===== config.mk =====
export PLATFORM = ihp-sg13g2
export DESIGN_NAME = lsu_mem_ctrl
export DESIGN_NICKNAME = d
export VERILOG_FILES = /design/src/rtl/lsu_mem_ctrl.sv
export SDC_FILE = /design/constraint.sdc
export NUM_CORES = 1
export LEC_CHECK = 0
export ABC_AREA = 1
export BUFFER_PORTS_ARGS = -buffer_cell sg13g2_buf_2
export CORE_MARGIN = 22
export CORE_UTILIZATION = 40
export CTS_CLUSTER_DIAMETER = 100
export DETAILED_ROUTE_END_ITERATION = 6
export PLACE_DENSITY = 0.73
export RECOVER_POWER = 50
export SETUP_SLACK_MARGIN = 0.4
export SLEW_MARGIN = 30
export SYNTH_ARGS = -nofsm -noshare
export SYNTH_HDL_FRONTEND = slang
export SYNTH_SLANG_ARGS = --single-unit

===== constraint.sdc =====
create_clock -name clk_i -period 3.2 [get_ports clk_i]
set_input_delay 0.16 -clock clk_i [delete_from_list [all_inputs] [get_ports clk_i]]
set_output_delay 0.16 -clock clk_i [all_outputs]
set_load 0.02 [all_outputs]

===== src/rtl/lsu_mem_ctrl.sv =====
// Load/store sequencer between the LSU and a req/gnt/rvalid data-memory bus.
// Checks legality and alignment, steers byte lanes, formats load data and stalls the core.
//
//  state   | meaning
//  IDLE    | no access in flight; accepts req_i
//  REQ     | bus request asserted, waiting for grant
//  WAIT    | load granted, waiting for read data
//  RESP    | one-cycle done pulse, access succeeded
//  FAULT   | one-cycle done pulse with error code, no bus activity
module lsu_mem_ctrl #(
    parameter int TIMEOUT = 64
) (
    input  logic        clk_i,
    input  logic        rst_n_i,
    input  logic        req_i,
    input  logic        we_i,
    input  logic [2:0]  funct3_i,
    input  logic [31:0] addr_i,
    input  logic [31:0] wdata_i,
    output logic        busy_o,
    output logic        done_o,
    output logic [1:0]  err_o,
    output logic [31:0] rdata_o,
    output logic        mem_req_o,
    input  logic        mem_gnt_i,
    output logic        mem_we_o,
    output logic [3:0]  mem_be_o,
    output logic [31:0] mem_addr_o,
    output logic [31:0] mem_wdata_o,
    input  logic        mem_rvalid_i,
    input  logic [31:0] mem_rdata_i
);

    typedef enum logic [2:0] {
        S_IDLE,
        S_REQ,
        S_WAIT,
        S_RESP,
        S_FAULT
    } state_t;

    localparam int CW = (TIMEOUT > 1) ? $clog2(TIMEOUT) : 1;
    localparam logic [CW-1:0] TC = CW'((TIMEOUT > 0) ? TIMEOUT - 1 : 0);
    localparam bit TMO_EN = (TIMEOUT > 0);

    localparam logic [1:0] ERR_MISAL = 2'b01;
    localparam logic [1:0] ERR_ILL   = 2'b10;
    localparam logic [1:0] ERR_TMO   = 2'b11;

    state_t        state_q, state_d;
    logic          we_q, we_d;
    logic [2:0]    f3_q, f3_d;
    logic [31:0]   addr_q, addr_d;
    logic [31:0]   wdata_q, wdata_d;
    logic [1:0]    err_q, err_d;
    logic [31:0]   rdata_q, rdata_d;
    logic [CW-1:0] cnt_q, cnt_d;

    logic          req_illegal;
    logic          req_misal;
    logic          tmo_hit;
    logic [CW-1:0] cnt_inc;
    logic [7:0]    lane_b;
    logic [15:0]   lane_h;
    logic [31:0]   load_fmt;
    logic [3:0]    be;
    logic [31:0]   wdata_rep;

    // Legality and alignment are judged on the live request so a fault costs one cycle.
    always_comb begin
        req_illegal = 1'b0;
        req_misal   = 1'b0;
        if (we_i) begin
            req_illegal = (funct3_i[2] == 1'b1) || (funct3_i[1:0] == 2'b11);
        end else begin
            req_illegal = (funct3_i[1:0] == 2'b11) || (funct3_i == 3'b110);
        end
        case (funct3_i[1:0])
            2'b01:   req_misal = addr_i[0];
            2'b10:   req_misal = (addr_i[1:0] != 2'b00);
            default: req_misal = 1'b0;
        endcase
    end

    always_comb begin
        lane_b   = mem_rdata_i[{addr_q[1:0], 3'b000} +: 8];
        lane_h   = addr_q[1] ? mem_rdata_i[31:16] : mem_rdata_i[15:0];
        load_fmt = mem_rdata_i;
        case (f3_q)
            3'b000:  load_fmt = {{24{lane_b[7]}}, lane_b};
            3'b100:  load_fmt = {24'h000000, lane_b};
            3'b001:  load_fmt = {{16{lane_h[15]}}, lane_h};
            3'b101:  load_fmt = {16'h0000, lane_h};
            default: load_fmt = mem_rdata_i;
        endcase
    end

    always_comb begin
        be        = 4'b1111;
        wdata_rep = wdata_q;
        case (f3_q[1:0])
            2'b00: begin
                be        = 4'b0001 << addr_q[1:0];
                wdata_rep = {4{wdata_q[7:0]}};
            end
            2'b01: begin
                be        = 4'b0011 << addr_q[1:0];
                wdata_rep = {2{wdata_q[15:0]}};
            end
            default: begin
                be        = 4'b1111;
                wdata_rep = wdata_q;
            end
        endcase
    end

    // Counter saturates at terminal count so a late grant leaves no budget for WAIT.
    always_comb begin
        tmo_hit = TMO_EN && (cnt_q == TC);
        cnt_inc = (cnt_q == TC) ? cnt_q : cnt_q + CW'(1);
    end

    always_comb begin
        state_d = state_q;
        we_d    = we_q;
        f3_d    = f3_q;
        addr_d  = addr_q;
        wdata_d = wdata_q;
        err_d   = err_q;
        rdata_d = rdata_q;
        cnt_d   = cnt_q;
        case (state_q)
            S_IDLE: begin
                if (req_i) begin
                    we_d    = we_i;
                    f3_d    = funct3_i;
                    addr_d  = addr_i;
                    wdata_d = wdata_i;
                    if (req_illegal) begin
                        err_d   = ERR_ILL;
                        rdata_d = 32'h0;
                        state_d = S_FAULT;
                    end else if (req_misal) begin
                        err_d   = ERR_MISAL;
                        rdata_d = 32'h0;
                        state_d = S_FAULT;
                    end else begin
                        err_d   = 2'b00;
                        cnt_d   = '0;
                        state_d = S_REQ;
                    end
                end
            end
            S_REQ: begin
                if (mem_gnt_i) begin
                    cnt_d   = cnt_inc;
                    state_d = we_q ? S_RESP : S_WAIT;
                end else if (tmo_hit) begin
                    err_d   = ERR_TMO;
                    rdata_d = 32'h0;
                    state_d = S_FAULT;
                end else begin
                    cnt_d = cnt_inc;
                end
            end
            S_WAIT: begin
                if (mem_rvalid_i) begin
                    rdata_d = load_fmt;
                    state_d = S_RESP;
                end else if (tmo_hit) begin
                    err_d   = ERR_TMO;
                    rdata_d = 32'h0;
                    state_d = S_FAULT;
                end else begin
                    cnt_d = cnt_inc;
                end
            end
            S_RESP:  state_d = S_IDLE;
            S_FAULT: state_d = S_IDLE;
            default: state_d = S_IDLE;
        endcase
    end

    always_ff @(posedge clk_i) begin
        if (!rst_n_i) begin
            state_q <= S_IDLE;
            we_q    <= 1'b0;
            f3_q    <= 3'b000;
            addr_q  <= 32'h0;
            wdata_q <= 32'h0;
            err_q   <= 2'b00;
            rdata_q <= 32'h0;
            cnt_q   <= '0;
        end else begin
            state_q <= state_d;
            we_q    <= we_d;
            f3_q    <= f3_d;
            addr_q  <= addr_d;
            wdata_q <= wdata_d;
            err_q   <= err_d;
            rdata_q <= rdata_d;
            cnt_q   <= cnt_d;
        end
    end

    always_comb begin
        busy_o      = (state_q != S_IDLE);
        done_o      = (state_q == S_RESP) || (state_q == S_FAULT);
        err_o       = (state_q == S_FAULT) ? err_q : 2'b00;
        rdata_o     = rdata_q;
        mem_req_o   = (state_q == S_REQ);
        mem_we_o    = (state_q == S_REQ) && we_q;
        mem_be_o    = (state_q == S_REQ) ? be : 4'b0000;
        mem_addr_o  = (state_q == S_REQ) ? {addr_q[31:2], 2'b00} : 32'h0;
        mem_wdata_o = (state_q == S_REQ) ? wdata_rep : 32'h0;
    end

endmodule


Yosys cells after proc, flatten, opt, wreduce, memory -nomap -nowiden
Cells that the tools add are included.
{"block": "totals", "regBits": 111, "output_inout_bits": 106, "wordCells": 85}
{"block": "classes", "eq_ne": 19, "shifts": 3, "muxes": 40, "addsub": 1, "reduce_logical": 14}
{"op": "$mux 32", "n": 8}
{"op": "$pmux 32 s4", "n": 1}
{"op": "$pmux 32 s3", "n": 1}
{"op": "$pmux 32 s2", "n": 1}
{"op": "$mux 6", "n": 7}
{"op": "$shiftx 32x6->8", "n": 1}
{"op": "$mux 3", "n": 6}
{"op": "$pmux 6 s3", "n": 1}
{"op": "$mux 16", "n": 1}
{"op": "$eq 3x3->1 const B", "n": 4}
{"op": "$mux 2", "n": 6}
{"op": "$ne 2x2->1 const B", "n": 5}
{"op": "$pmux 3 s3", "n": 1}
{"op": "$pmux 4 s2", "n": 1}
{"op": "$reduce_and 4->1", "n": 2}
{"op": "$add 6x1->6 const B", "n": 1}
{"op": "$eq 3x1->1 const B", "n": 2}
{"op": "$eq 3x2->1 const B", "n": 2}
{"op": "$eq 6x6->1 const B", "n": 1}
{"op": "$logic_not 3->1", "n": 2}
{"op": "$pmux 2 s3", "n": 1}
{"op": "$reduce_bool 3->1", "n": 2}
{"op": "$reduce_and 5->1", "n": 1}
{"op": "$eq 2x1->1 const B", "n": 2}
{"op": "12 further kinds", "n": 17}

Depth between registers and ports, before layout
Gate-level depths: netlist of the first run.
{"block": "depth", "ltp_word": 6, "mapped_depth": 11, "ltp_nobuf": 9}

Least setup slack after synthesis of the first run
OpenSTA, ideal clock, no wires.
{"block": "synth_timing", "path_type": "reg-to-reg", "startpoint": "register f3_q[0]", "endpoint": "register rdata_q[31] (netlist: rdata_o[31])", "n_path_buf": 2, "required_ns": 3.072, "period_less_slack_ns": 1.104, "arrival_time_ns": 0.976, "path_slack_ns": 2.096, "path_stages_with_launch": 10, "path_cell_list": "dfrbpq_1 -> buf_16 -> nor3_2 -> nand2_2 -> nand2_2 -> nand2_2 -> buf_8 -> nand3_1 -> nand2_2 -> a21oi_2"}
{"block": "synth_via", "elab_chain_len": 4, "word_cells_on_any_way": 7}
{"item": "start, declared", "line_no": "52", "rtl": "logic [2:0] f3_q, f3_d;"}
{"item": "start signal, assigned", "line_no": "188", "rtl": "f3_q <= 3'b000;"}
{"item": "start signal, assigned", "line_no": "197", "rtl": "f3_q <= f3_d;"}
{"item": "$eq 3x3->1, or another cell as far along", "line_no": "89", "rtl": "case (f3_q)"}
{"item": "$pmux 32 s4 *", "line_no": "89"}
{"item": "$mux 32 *", "line_no": "167", "rtl": "if (mem_rvalid_i) begin"}
{"item": "$pmux 32 s3 *", "line_no": "132", "rtl": "case (state_q)"}
{"item": "end signal, assigned", "line_no": "201", "rtl": "rdata_q <= rdata_d;"}
{"item": "end, declared", "line_no": "56", "rtl": "logic [31:0] rdata_q, rdata_d;"}
Every way passes the cells marked *; elsewhere a longest branch is shown, timed or not.
A chain may end at the register's enable or synchronous reset.

Worst setup path after layout of the first run
{"block": "layout_timing", "startpoint": "register state_q[0]", "endpoint": "register addr_q[9]"}
{"block": "layout_via", "elab_chain_len": 2}
{"item": "start, declared", "line_no": "50", "rtl": "state_t state_q, state_d;"}
{"item": "start signal, assigned", "line_no": "195", "rtl": "state_q <= state_d;"}
{"item": "$logic_not 3->1", "line_no": "132"}
{"item": "$reduce_and 2->1 (no line)"}
{"item": "end signal, assigned", "line_no": "198", "rtl": "addr_q <= addr_d;"}
{"item": "end, declared", "line_no": "53", "rtl": "logic [31:0] addr_q, addr_d;"}
Every way passes these cells.

==> flow_summary.json, run 1 <==
{
  "syn_inst": 823,
  "drv_fanout": 1,
  "ys_types": 28,
  "cts_tree": "built",
  "p_int_uw": 2940,
  "final_net_count": 1278,
  "outcome": "finished with violations",
  "yosysTopAreaCell": "dfrbpq_1",
  "reg2reg_to": "addr_q[9]$_SDFFE_PN0P_",
  "power_frac_comb": 0.140,
  "place.gp.congestion": 0.600,
  "antenna_found_initial": 0,
  "failed_checks": "max-fanout violations",
  "hold_viol_final": 0,
  "core_region_area_mm2": 0.0283,
  "seq_power_share": 0.554,
  "cts_setup_buffers": 0,
  "slowest_delay_ps": 270,
  "cp_num_cells": 12,
  "dpl-instance-area_mm2": 0.0141,
  "clk_latency_ps": 300,
  "cts.clk_slew.worst_paths_ps": 30,
  "fin_setup_tns_ps": 0,
  "critPathCapture": "addr_q[9]$_SDFFE_PN0P_",
  "swShare": 0.207,
  "postLayoutCellArea_mm2": 0.0147,
  "yosys_warnings": 1,
  "critPathMaxFanout": 8,
  "slew_viol_final": 0,
  "dpl.hpwl_um": 23800,
  "netlist_area_mm2": 0.0116,
  "fmax_ghz": 0.503,
  "ant_nets": 0,
  "cts_num_sinks": 111,
  "htreeDepth": 4,
  "antenna_cells": 0,
  "cp-startpoint": "state_q[0]$_SDFFE_PN0P_",
  "most-common-layout-cells": "buf_2, buf_1, nand2_1, a21oi_1",
  "max-slew-margin-rel": 0.863,
  "synth.area.top_cells": "dfrbpq_1, a21oi_1, nand2_1",
  "timing.final.crit_period_ps": 1990,
  "clockPowerShare": 0.306,
  "drt_wl_total_um": 28000,
  "stdcell_count": 1172,
  "r2r-start": "state_q[0]$_SDFFE_PN0P_",
  "n_tap_cell": 0,
  "dieArea_mm2": 0.0459,
  "grt_max_degree": 17,
  "cts_resized": 0,
  "grt_pass1_vias": 6270,
  "vdd_drop_max_mv": 8.47,
  "die_w_um": 214,
  "worstPathCellList": "nor2_1, inv_1, nor2_1, inv_1, nor2_1, inv_1, buf_1, buf_1, buf_1, buf_1, o21ai_1, a21oi_1",
  "grt_pass1_wl_um": 42000,
  "area_delta_synth_final_pct": 27.1,
  "setup_violations": 0,
  "cp.arrival_ps": 2160,
  "viasPerCell": 5.17,
  "max_cap_violations": 0,
  "worst_clock_skew_ps": 4.24,
  "p_switching_uw": 768,
  "tightest_slew_ps": 344,
  "cp_top_family": "buffers and inverters",
  "hold_depth": 3,
  "vias": 6063,
  "io_pins": 211,
  "crit_top_cell": "buf_1",
  "overflow": 0,
  "cts_root_buf": "buf_8",
  "cp-end-kind": "flip-flop",
  "syn_avg_cell_area_um2": 14.1,
  "dr.pass1.iters": 4,
  "place.detailed.instances": 1154,
  "leakagePower_uw": 0.908,
  "num_rows": 44,
  "power_density_mw_per_mm2": 251,
  "drc": 0,
  "avgRoutedWirePerCell_um": 23.9,
  "start_kind": "flip-flop",
  "seq_area_frac_synth": 0.469,
  "criticalPathCategory": "reg -> reg",
  "port_buffers": 208,
  "crit_buf_inv": 7,
  "grt_usage": 0.0808,
  "finish.utilization": 0.521,
  "fin_crit_sh": 0.621,
  "ys_ff_latch": 111,
  "drt_iter0_drc": 280,
  "cts_hold_buf": 0,
  "slowest_stage": "nor2_1",
  "hold_class": "in -> reg",
  "start_util": 0.410,
  "fp.dieH_um": 214,
  "synth_top_area_frac": 0.469,
  "regToRegSetupSlack_ps": 1210,
  "cts_buffers": 17,
  "fillers": 1714,
  "reg2reg_depth": 12,
  "layout_commonest_cell": "buf_2",
  "rsz0062_at_grt": "no",
  "cts.path.max_buffers": 2,
  "totalPowerFinal_uw": 3710,
  "drive_above_1_share": 0.192,
  "worstPathRequired_ps": 3370
}
-- synthesized netlist by cell type --
cell type,instances
a21o_1,1
a21oi_1,122
a21oi_2,21
a221oi_1,9
a22oi_1,7
and3_1,1
buf_1,32
buf_16,1
buf_2,10
buf_4,11
buf_8,8
dfrbpq_1,111
inv_1,92
inv_2,2
inv_4,4
nand2_1,131
nand2_2,33
nand2b_1,1
nand3_1,24
nor2_1,79
nor2_2,3
nor2b_1,17
nor3_1,3
nor3_2,1
o21ai_1,96
tiehi,1
tielo,1
xor2_1,1
-- layer usage --
metal   share of wire  vias up  GRT usage  routed length, um
Metal5              0        -          0                  0
Metal4          0.017        0   0.000782                474
Metal3           0.49       92      0.144              13800
Metal2           0.49     2647      0.182              13700
Metal1              -     3324          -                  -
-- worst min-delay path by stage --
| stage | from | to |
|---|---|---|
| after floorplan | wdata_i[10] | wdata_q[10]$_SDFFE_PN0P_ |
| after global placement | addr_q[24]$_SDFFE_PN0P_ | addr_q[24]$_SDFFE_PN0P_ |
| after detailed placement | addr_q[24]$_SDFFE_PN0P_ | addr_q[24]$_SDFFE_PN0P_ |
| after CTS | wdata_i[24] | wdata_q[24]$_SDFFE_PN0P_ |
| after global routing | wdata_i[17] | wdata_q[17]$_SDFFE_PN0P_ |
| final | wdata_i[24] | wdata_q[24]$_SDFFE_PN0P_ |
-- state kept, by name, summed over array words and instances, names as in the netlist --
register / count
we_q: 1
cnt_q: 6
state_q: 3
err_q: 2
wdata_q: 32
rdata_o: 32
f3_q: 3
addr_q: 32
-- tightest hold or removal path: stages --
cell     delay [ps]
buf_2            60
inv_1            30
a21oi_1          50
-- cell families (layout without fill, tap and decap cells) --
logic type / after synthesis / after routing / synth area share
AOI/OAI and AO/OA: 256 / 256 / 0.216
xor gates and xnor gates: 1 / 1 / 0.00125
other: 2 / 113 / 0.00125
and+or+nand+nor: 293 / 293 / 0.203
buffers and inverters: 160 / 398 / 0.110
DFF: 111 / 111 / 0.469
-- power by group through the flow --
| stage | Sequential [uW] | Combinational, uW | Clock (uW) |
|---|---|---|---|
| after global routing | 2060 | 583 | 1210 |
| after global placement | 2070 | 514 | 0 |
| after CTS | 2050 | 524 | 1160 |
| after detailed placement | 2070 | 520 | 0 |
| final | 2050 | 519 | 1130 |
| after floorplan | 2060 | 402 | 0 |
-- metrics by stage --
stage | worst slack, ps | hold WS (ps)
3_3_place_gp | 1420 | 280
6_report | 1210 | 25.7
4_1_cts | 1350 | 8.02
5_1_grt | 979 | 10.2
2_1_floorplan | 2100 | 260
3_5_place_dp | 1350 | 282
-- cell type report --
class,instances,area [um2],area share
Sequential cell,111,5440,0.369
Multi-Input combinational cell,550,4850,0.329
Timing Repair Buffer,282,2320,0.157
Tie cell,113,820,0.0557
Clock buffer,17,749,0.0508
Inverter,98,552,0.0374
Clock inverter,1,5.44,0.000369
(Power assumes the default switching activity.)
==> run 2: changes to the inputs <==
--- a/config.mk
+++ b/config.mk
@@ -11,7 +11,7 @@
 export CORE_UTILIZATION = 40
 export CTS_CLUSTER_DIAMETER = 100
 export DETAILED_ROUTE_END_ITERATION = 6
-export PLACE_DENSITY = 0.73
+export PLACE_DENSITY = 0.76
 export RECOVER_POWER = 50
 export SETUP_SLACK_MARGIN = 0.4
 export SLEW_MARGIN = 30
==> constraint.sdc (replaced) <==
create_clock -name clk_i -period 1.7 [get_ports clk_i]
set_input_delay 0.085 -clock clk_i [delete_from_list [all_inputs] [get_ports clk_i]]
set_output_delay 0.085 -clock clk_i [all_outputs]
set_load 0.02 [all_outputs]
==> flow_summary.json, run 2 (synthesis results as in run 1) <==
{
  "most-common-layout-cells": "buf_2, nand2_1, buf_1, tiehi, a21oi_1",
  "max_cap_violations": 0,
  "cp-end-kind": "flip-flop",
  "fin_setup_tns_ps": 0,
  "avgRoutedWirePerCell_um": 27.1,
  "io_pins": 211,
  "overflow": 0,
  "totalPowerFinal_uw": 7410,
  "metal2_usage": 0.226,
  "drt_iter0_drc": 442,
  "dr.pass1.iters": 4,
  "dieArea_mm2": 0.0459,
  "clk_latency_ps": 300,
  "seq_area_mm2": 0.00545,
  "num_rows": 44,
  "fin_ws_ps": 232,
  "fp.dieH_um": 214,
  "worstPathRequired_ps": 1880,
  "cp.arrival_ps": 1650,
  "fmax_ghz": 0.681,
  "timing.final.crit_period_ps": 1470,
  "port_buffers": 208,
  "setup_violations": 0,
  "hold_class": "in -> reg",
  "critPathMaxFanout": 8,
  "failed_checks": "max-fanout violations",
  "place_ws_ps": 244,
  "hold_viol_final": 0,
  "drt_wl_total_um": 34700,
  "leakagePower_uw": 0.837,
  "drc": 0,
  "cts_root_buf": "buf_8",
  "drive_above_1_share": 0.269,
  "grt_max_degree": 17,
  "grt_usage": 0.0918,
  "cts_tree": "built",
  "antenna_cells": 0,
  "rsz0062_at_grt": "yes",
  "cts_num_sinks": 111,
  "fillers": 1451,
  "vdd_drop_max_mv": 9.75,
  "vias": 7082,
  "antenna_found_initial": 0,
  "n_tap_cell": 0,
  "cts.clk_slew.worst_paths_ps": 30,
  "grtUsagemetal4": 0.00205,
  "slew_viol_final": 0,
  "multi_input_area_mm2": 0.00507,
  "cts_buffers": 17,
  "drv_fanout": 1,
  "ant_nets": 0,
  "die_w_um": 214,
  "cts.path.max_buffers": 2,
  "use_metal3": 0.148,
  "grt.busiest_layer": "Metal2",
  "tightest_slew_ps": 306,
  "final_net_count": 1386,
  "criticalPathCategory": "reg -> reg",
  "viasPerCell": 5.53,
  "fin_crit_sh": 0.863,
  "start_kind": "flip-flop",
  "outcome": "finished with violations",
  "dpl.hpwl_um": 24500,
  "grt_pass1_wl_um": 47500,
  "place.gp.congestion": 0.600,
  "area_delta_synth_final_pct": 47.5,
  "max-slew-margin-rel": 0.878,
  "start_util": 0.410,
  "worst_clock_skew_ps": 8.70,
  "grt_pass1_vias": 6809,
  "layout_commonest_cell": "buf_2",
  "power_density_mw_per_mm2": 433,
  "htreeDepth": 4,
  "core_region_area_mm2": 0.0283
}
run 2: changes by cell type in the layout (fill, tap and decap cells not counted), moves of 5 or more:
cell | before | now
nor2_1 | 82 | 49
buf_4 | 0 | 11
a21oi_1 | 123 | 110
buf_1 | 132 | 119
dlygate4sd3_1 | 0 | 65
buf_2 | 150 | 163
inv_2 | 1 | 6
a21oi_2 | 20 | 33
nand2_2 | 33 | 41
inv_1 | 95 | 90
buf_8 | 1 | 27
nor2_2 | 0 | 33
nand2_1 | 131 | 123
buf_16 | 16 | 22
run 2: worst paths after layout:
kind / from / endpoint / slack, ps / cells past startpoint
setup / recovery: state_q[1]$_SDFFE_PN0P_ / addr_q[5]$_SDFFE_PN0P_ / 230 / 11
setup reg to reg: state_q[1]$_SDFFE_PN0P_ / addr_q[5]$_SDFFE_PN0P_ / 230 / 11
hold reg to reg: err_q[0]$_SDFFE_PN0P_ / err_q[0]$_SDFFE_PN0P_ / 290 / 2
hold / removal: addr_i[1] / addr_q[1]$_SDFFE_PN0P_ / 20 / 3
run 2: per-stage QoR:
step / area (um2) / util / hold slack, ps / cells
floorplan: 12400 / - / 185 / 934
global placement: 14200 / 0.503 / 251 / 1169
detailed placement: 14200 / 0.503 / 256 / 1169
CTS: 16300 / 0.579 / 3.72 / 1258
global route: 17100 / 0.605 / 14.2 / 1280
finish: 17100 / 0.605 / 16.1 / 1280
run 2: power by group:
group	switching [uW]	internal [uW]
combinational	797	564
clock	766	1410
sequential	70.2	3800
total	1630	5770
run 2: timing repair:
action                     CTS  global route
pin swaps                    1            15
hold buffers                65             0
setup endpoints to repair  145           148
resized for setup           63           107
hold endpoints to repair    64             0
setup buffers                6            22
run 2: layout make-up:
cell class              instances  area share
repair buffers                390       0.260
multi-input cells             550       0.297
clock inverters                 1    0.000318
flip-flops and latches        111       0.318
clock buffers                  17      0.0438
tie cells                     113      0.0480
inverters                      98      0.0328
run 2: metal layers:
layer,up-vias,wire length [um]
Metal4,5,1840
Metal5,-,29
Metal1,3548,-
Metal2,3245,17700
Metal3,284,15100
run 2: critical path, cell delays in order (launching register included):
cell and delay [ps]:
dfrbpq_1 220, nor2_1 120, inv_1 60, nor2_1 150, inv_2 60, nor2_2 70, buf_1 80, inv_1 110
buf_4 140, buf_1 130, o21ai_1 150, a21oi_1 60
==> run 3: changes to the inputs <==
--- a/config.mk
+++ b/config.mk
@@ -10,7 +10,9 @@
 export CORE_MARGIN = 22
 export CORE_UTILIZATION = 40
 export CTS_CLUSTER_DIAMETER = 100
+export CTS_CLUSTER_SIZE = 5
 export DETAILED_ROUTE_END_ITERATION = 6
+export MAX_ROUTING_LAYER = Metal4
 export PLACE_DENSITY = 0.76
 export RECOVER_POWER = 50
 export SETUP_SLACK_MARGIN = 0.4
==> flow_summary.json, run 3 (synthesis results as in run 1) <==
{
  "htreeDepth": 4,
  "avgRoutedWirePerCell_um": 27.1,
  "timing.final.crit_period_ps": 1460,
  "drive_above_1_share": 0.262,
  "hold_class": "in -> reg",
  "worstPathRequired_ps": 1870,
  "grt_max_degree": 17,
  "slew_viol_final": 0,
  "cts.path.max_buffers": 2,
  "regToRegSetupSlack_ps": 240,
  "cts_tree": "built",
  "failed_checks": "max-fanout violations",
  "criticalPathCategory": "reg -> reg",
  "grt_pass1_vias": 6872,
  "place.gp.congestion": 0.754,
  "num_rows": 44,
  "io_pins": 211,
  "antenna_cells": 0,
  "place.detailed.instances": 1169,
  "cp-end-kind": "flip-flop",
  "dr.pass1.iters": 5,
  "max-slew-margin-rel": 0.878,
  "drv_fanout": 1,
  "antenna_found_initial": 0,
  "drt_iter0_drc": 424,
  "vias": 7121,
  "most-common-layout-cells": "buf_2, nand2_1, buf_1, a21oi_1, tiehi",
  "area_delta_synth_final_pct": 47.7,
  "cp.arrival_ps": 1630,
  "ant_nets": 0,
  "outcome": "finished with violations",
  "rsz0062_at_grt": "yes",
  "drt_wl_total_um": 34600,
  "grt_usage": 0.127,
  "metal3_length_um": 15000,
  "fp.dieH_um": 214,
  "port_buffers": 208,
  "cts_root_buf": "buf_8",
  "vdd_drop_max_mv": 11.4,
  "clk_latency_ps": 300,
  "setup_violations": 0,
  "wl_metal2_um": 17300,
  "dieArea_mm2": 0.0459,
  "final_net_count": 1380,
  "layout_commonest_cell": "buf_2",
  "drc": 0,
  "overflow": 0,
  "start_util": 0.410,
  "hold_viol_final": 0,
  "start_kind": "flip-flop",
  "fmax_ghz": 0.685,
  "leakagePower_uw": 0.837,
  "cts_buffers": 17,
  "critPathMaxFanout": 8,
  "stdcell_count": 1274,
  "die_w_um": 214,
  "worst_clock_skew_ps": 4.36,
  "viasPerCell": 5.59,
  "dpl.hpwl_um": 24500,
  "grt_pass1_wl_um": 47600,
  "fin_crit_sh": 0.858,
  "power_density_mw_per_mm2": 432,
  "max_cap_violations": 0,
  "route.metal4.wl_um": 2270,
  "cts.clk_slew.worst_paths_ps": 30,
  "cts_num_sinks": 111,
  "core_region_area_mm2": 0.0283,
  "fin_setup_tns_ps": 0,
  "n_tap_cell": 0,
  "tightest_slew_ps": 306
}
-- run 3: changes by cell type in the layout (fill, tap and decap cells not counted), sizes merged --
cell and delta:
buf -6
-- run 3: area by class of cell --
type | instances | area [um2]
repair buffers | 384 | 4470
flip-flops and latches | 111 | 5450
fillers | 1448 | 11100
multi-input cells | 550 | 5070
clock inverters | 1 | 5.44
inverters | 98 | 568
clock buffers | 17 | 749
tie cells | 113 | 820
-- run 3: critical path: stages, from the launching register on --
cell and delay, ps:
dfrbpq_1 210, nor2_1 110, inv_1 60, nor2_1 130, inv_1 70, nor2_1 110
buf_8 110, inv_4 40, buf_4 100, buf_1 140, o21ai_1 160, a21oi_1 80
-- run 3: power breakdown --
part / internal (uW) / switching [uW] / total (uW)
registers: 3800 / 72.0 / 3870
clock network: 1410 / 751 / 2160
logic: 568 / 798 / 1370
-- run 3: repair_timing --
action	in CTS	in global routing
hold endpoints to repair	64	0
setup buffers	6	16
gates resized for setup	63	113
hold buffers	65	0
setup endpoints to repair	145	154
pin swaps	1	14
-- run 3: final timing paths --
check,start,endpoint,cells past startpoint
worst min-delay path,funct3_i[0],f3_q[0]$_SDFFE_PN0P_,3
worst max-delay path,state_q[1]$_SDFFE_PN0P_,addr_q[15]$_SDFFE_PN0P_,11
worst min register to register,addr_q[8]$_SDFFE_PN0P_,addr_q[8]$_SDFFE_PN0P_,2
worst max register to register,state_q[1]$_SDFFE_PN0P_,addr_q[15]$_SDFFE_PN0P_,11
-- run 3: metal layers --
metal | up-vias | track usage | share of wire
Metal5 | - | - | 0
Metal4 | 0 | 0.00284 | 0.066
Metal3 | 354 | 0.149 | 0.43
Metal2 | 3225 | 0.223 | 0.50
Metal1 | 3542 | - | -
-- run 3: metrics by stage --
stage	power [uW]	utilization	hold slack (ps)	area, um2	worst slack (ps)
floorplan	4630	-	185	12400	596
global placement	4890	0.503	251	14200	283
detailed placement	4910	0.503	256	14200	244
CTS	7250	0.579	3.72	16300	384
global route	7660	0.606	14.4	17100	132
finish	7400	0.606	27.0	17100	241
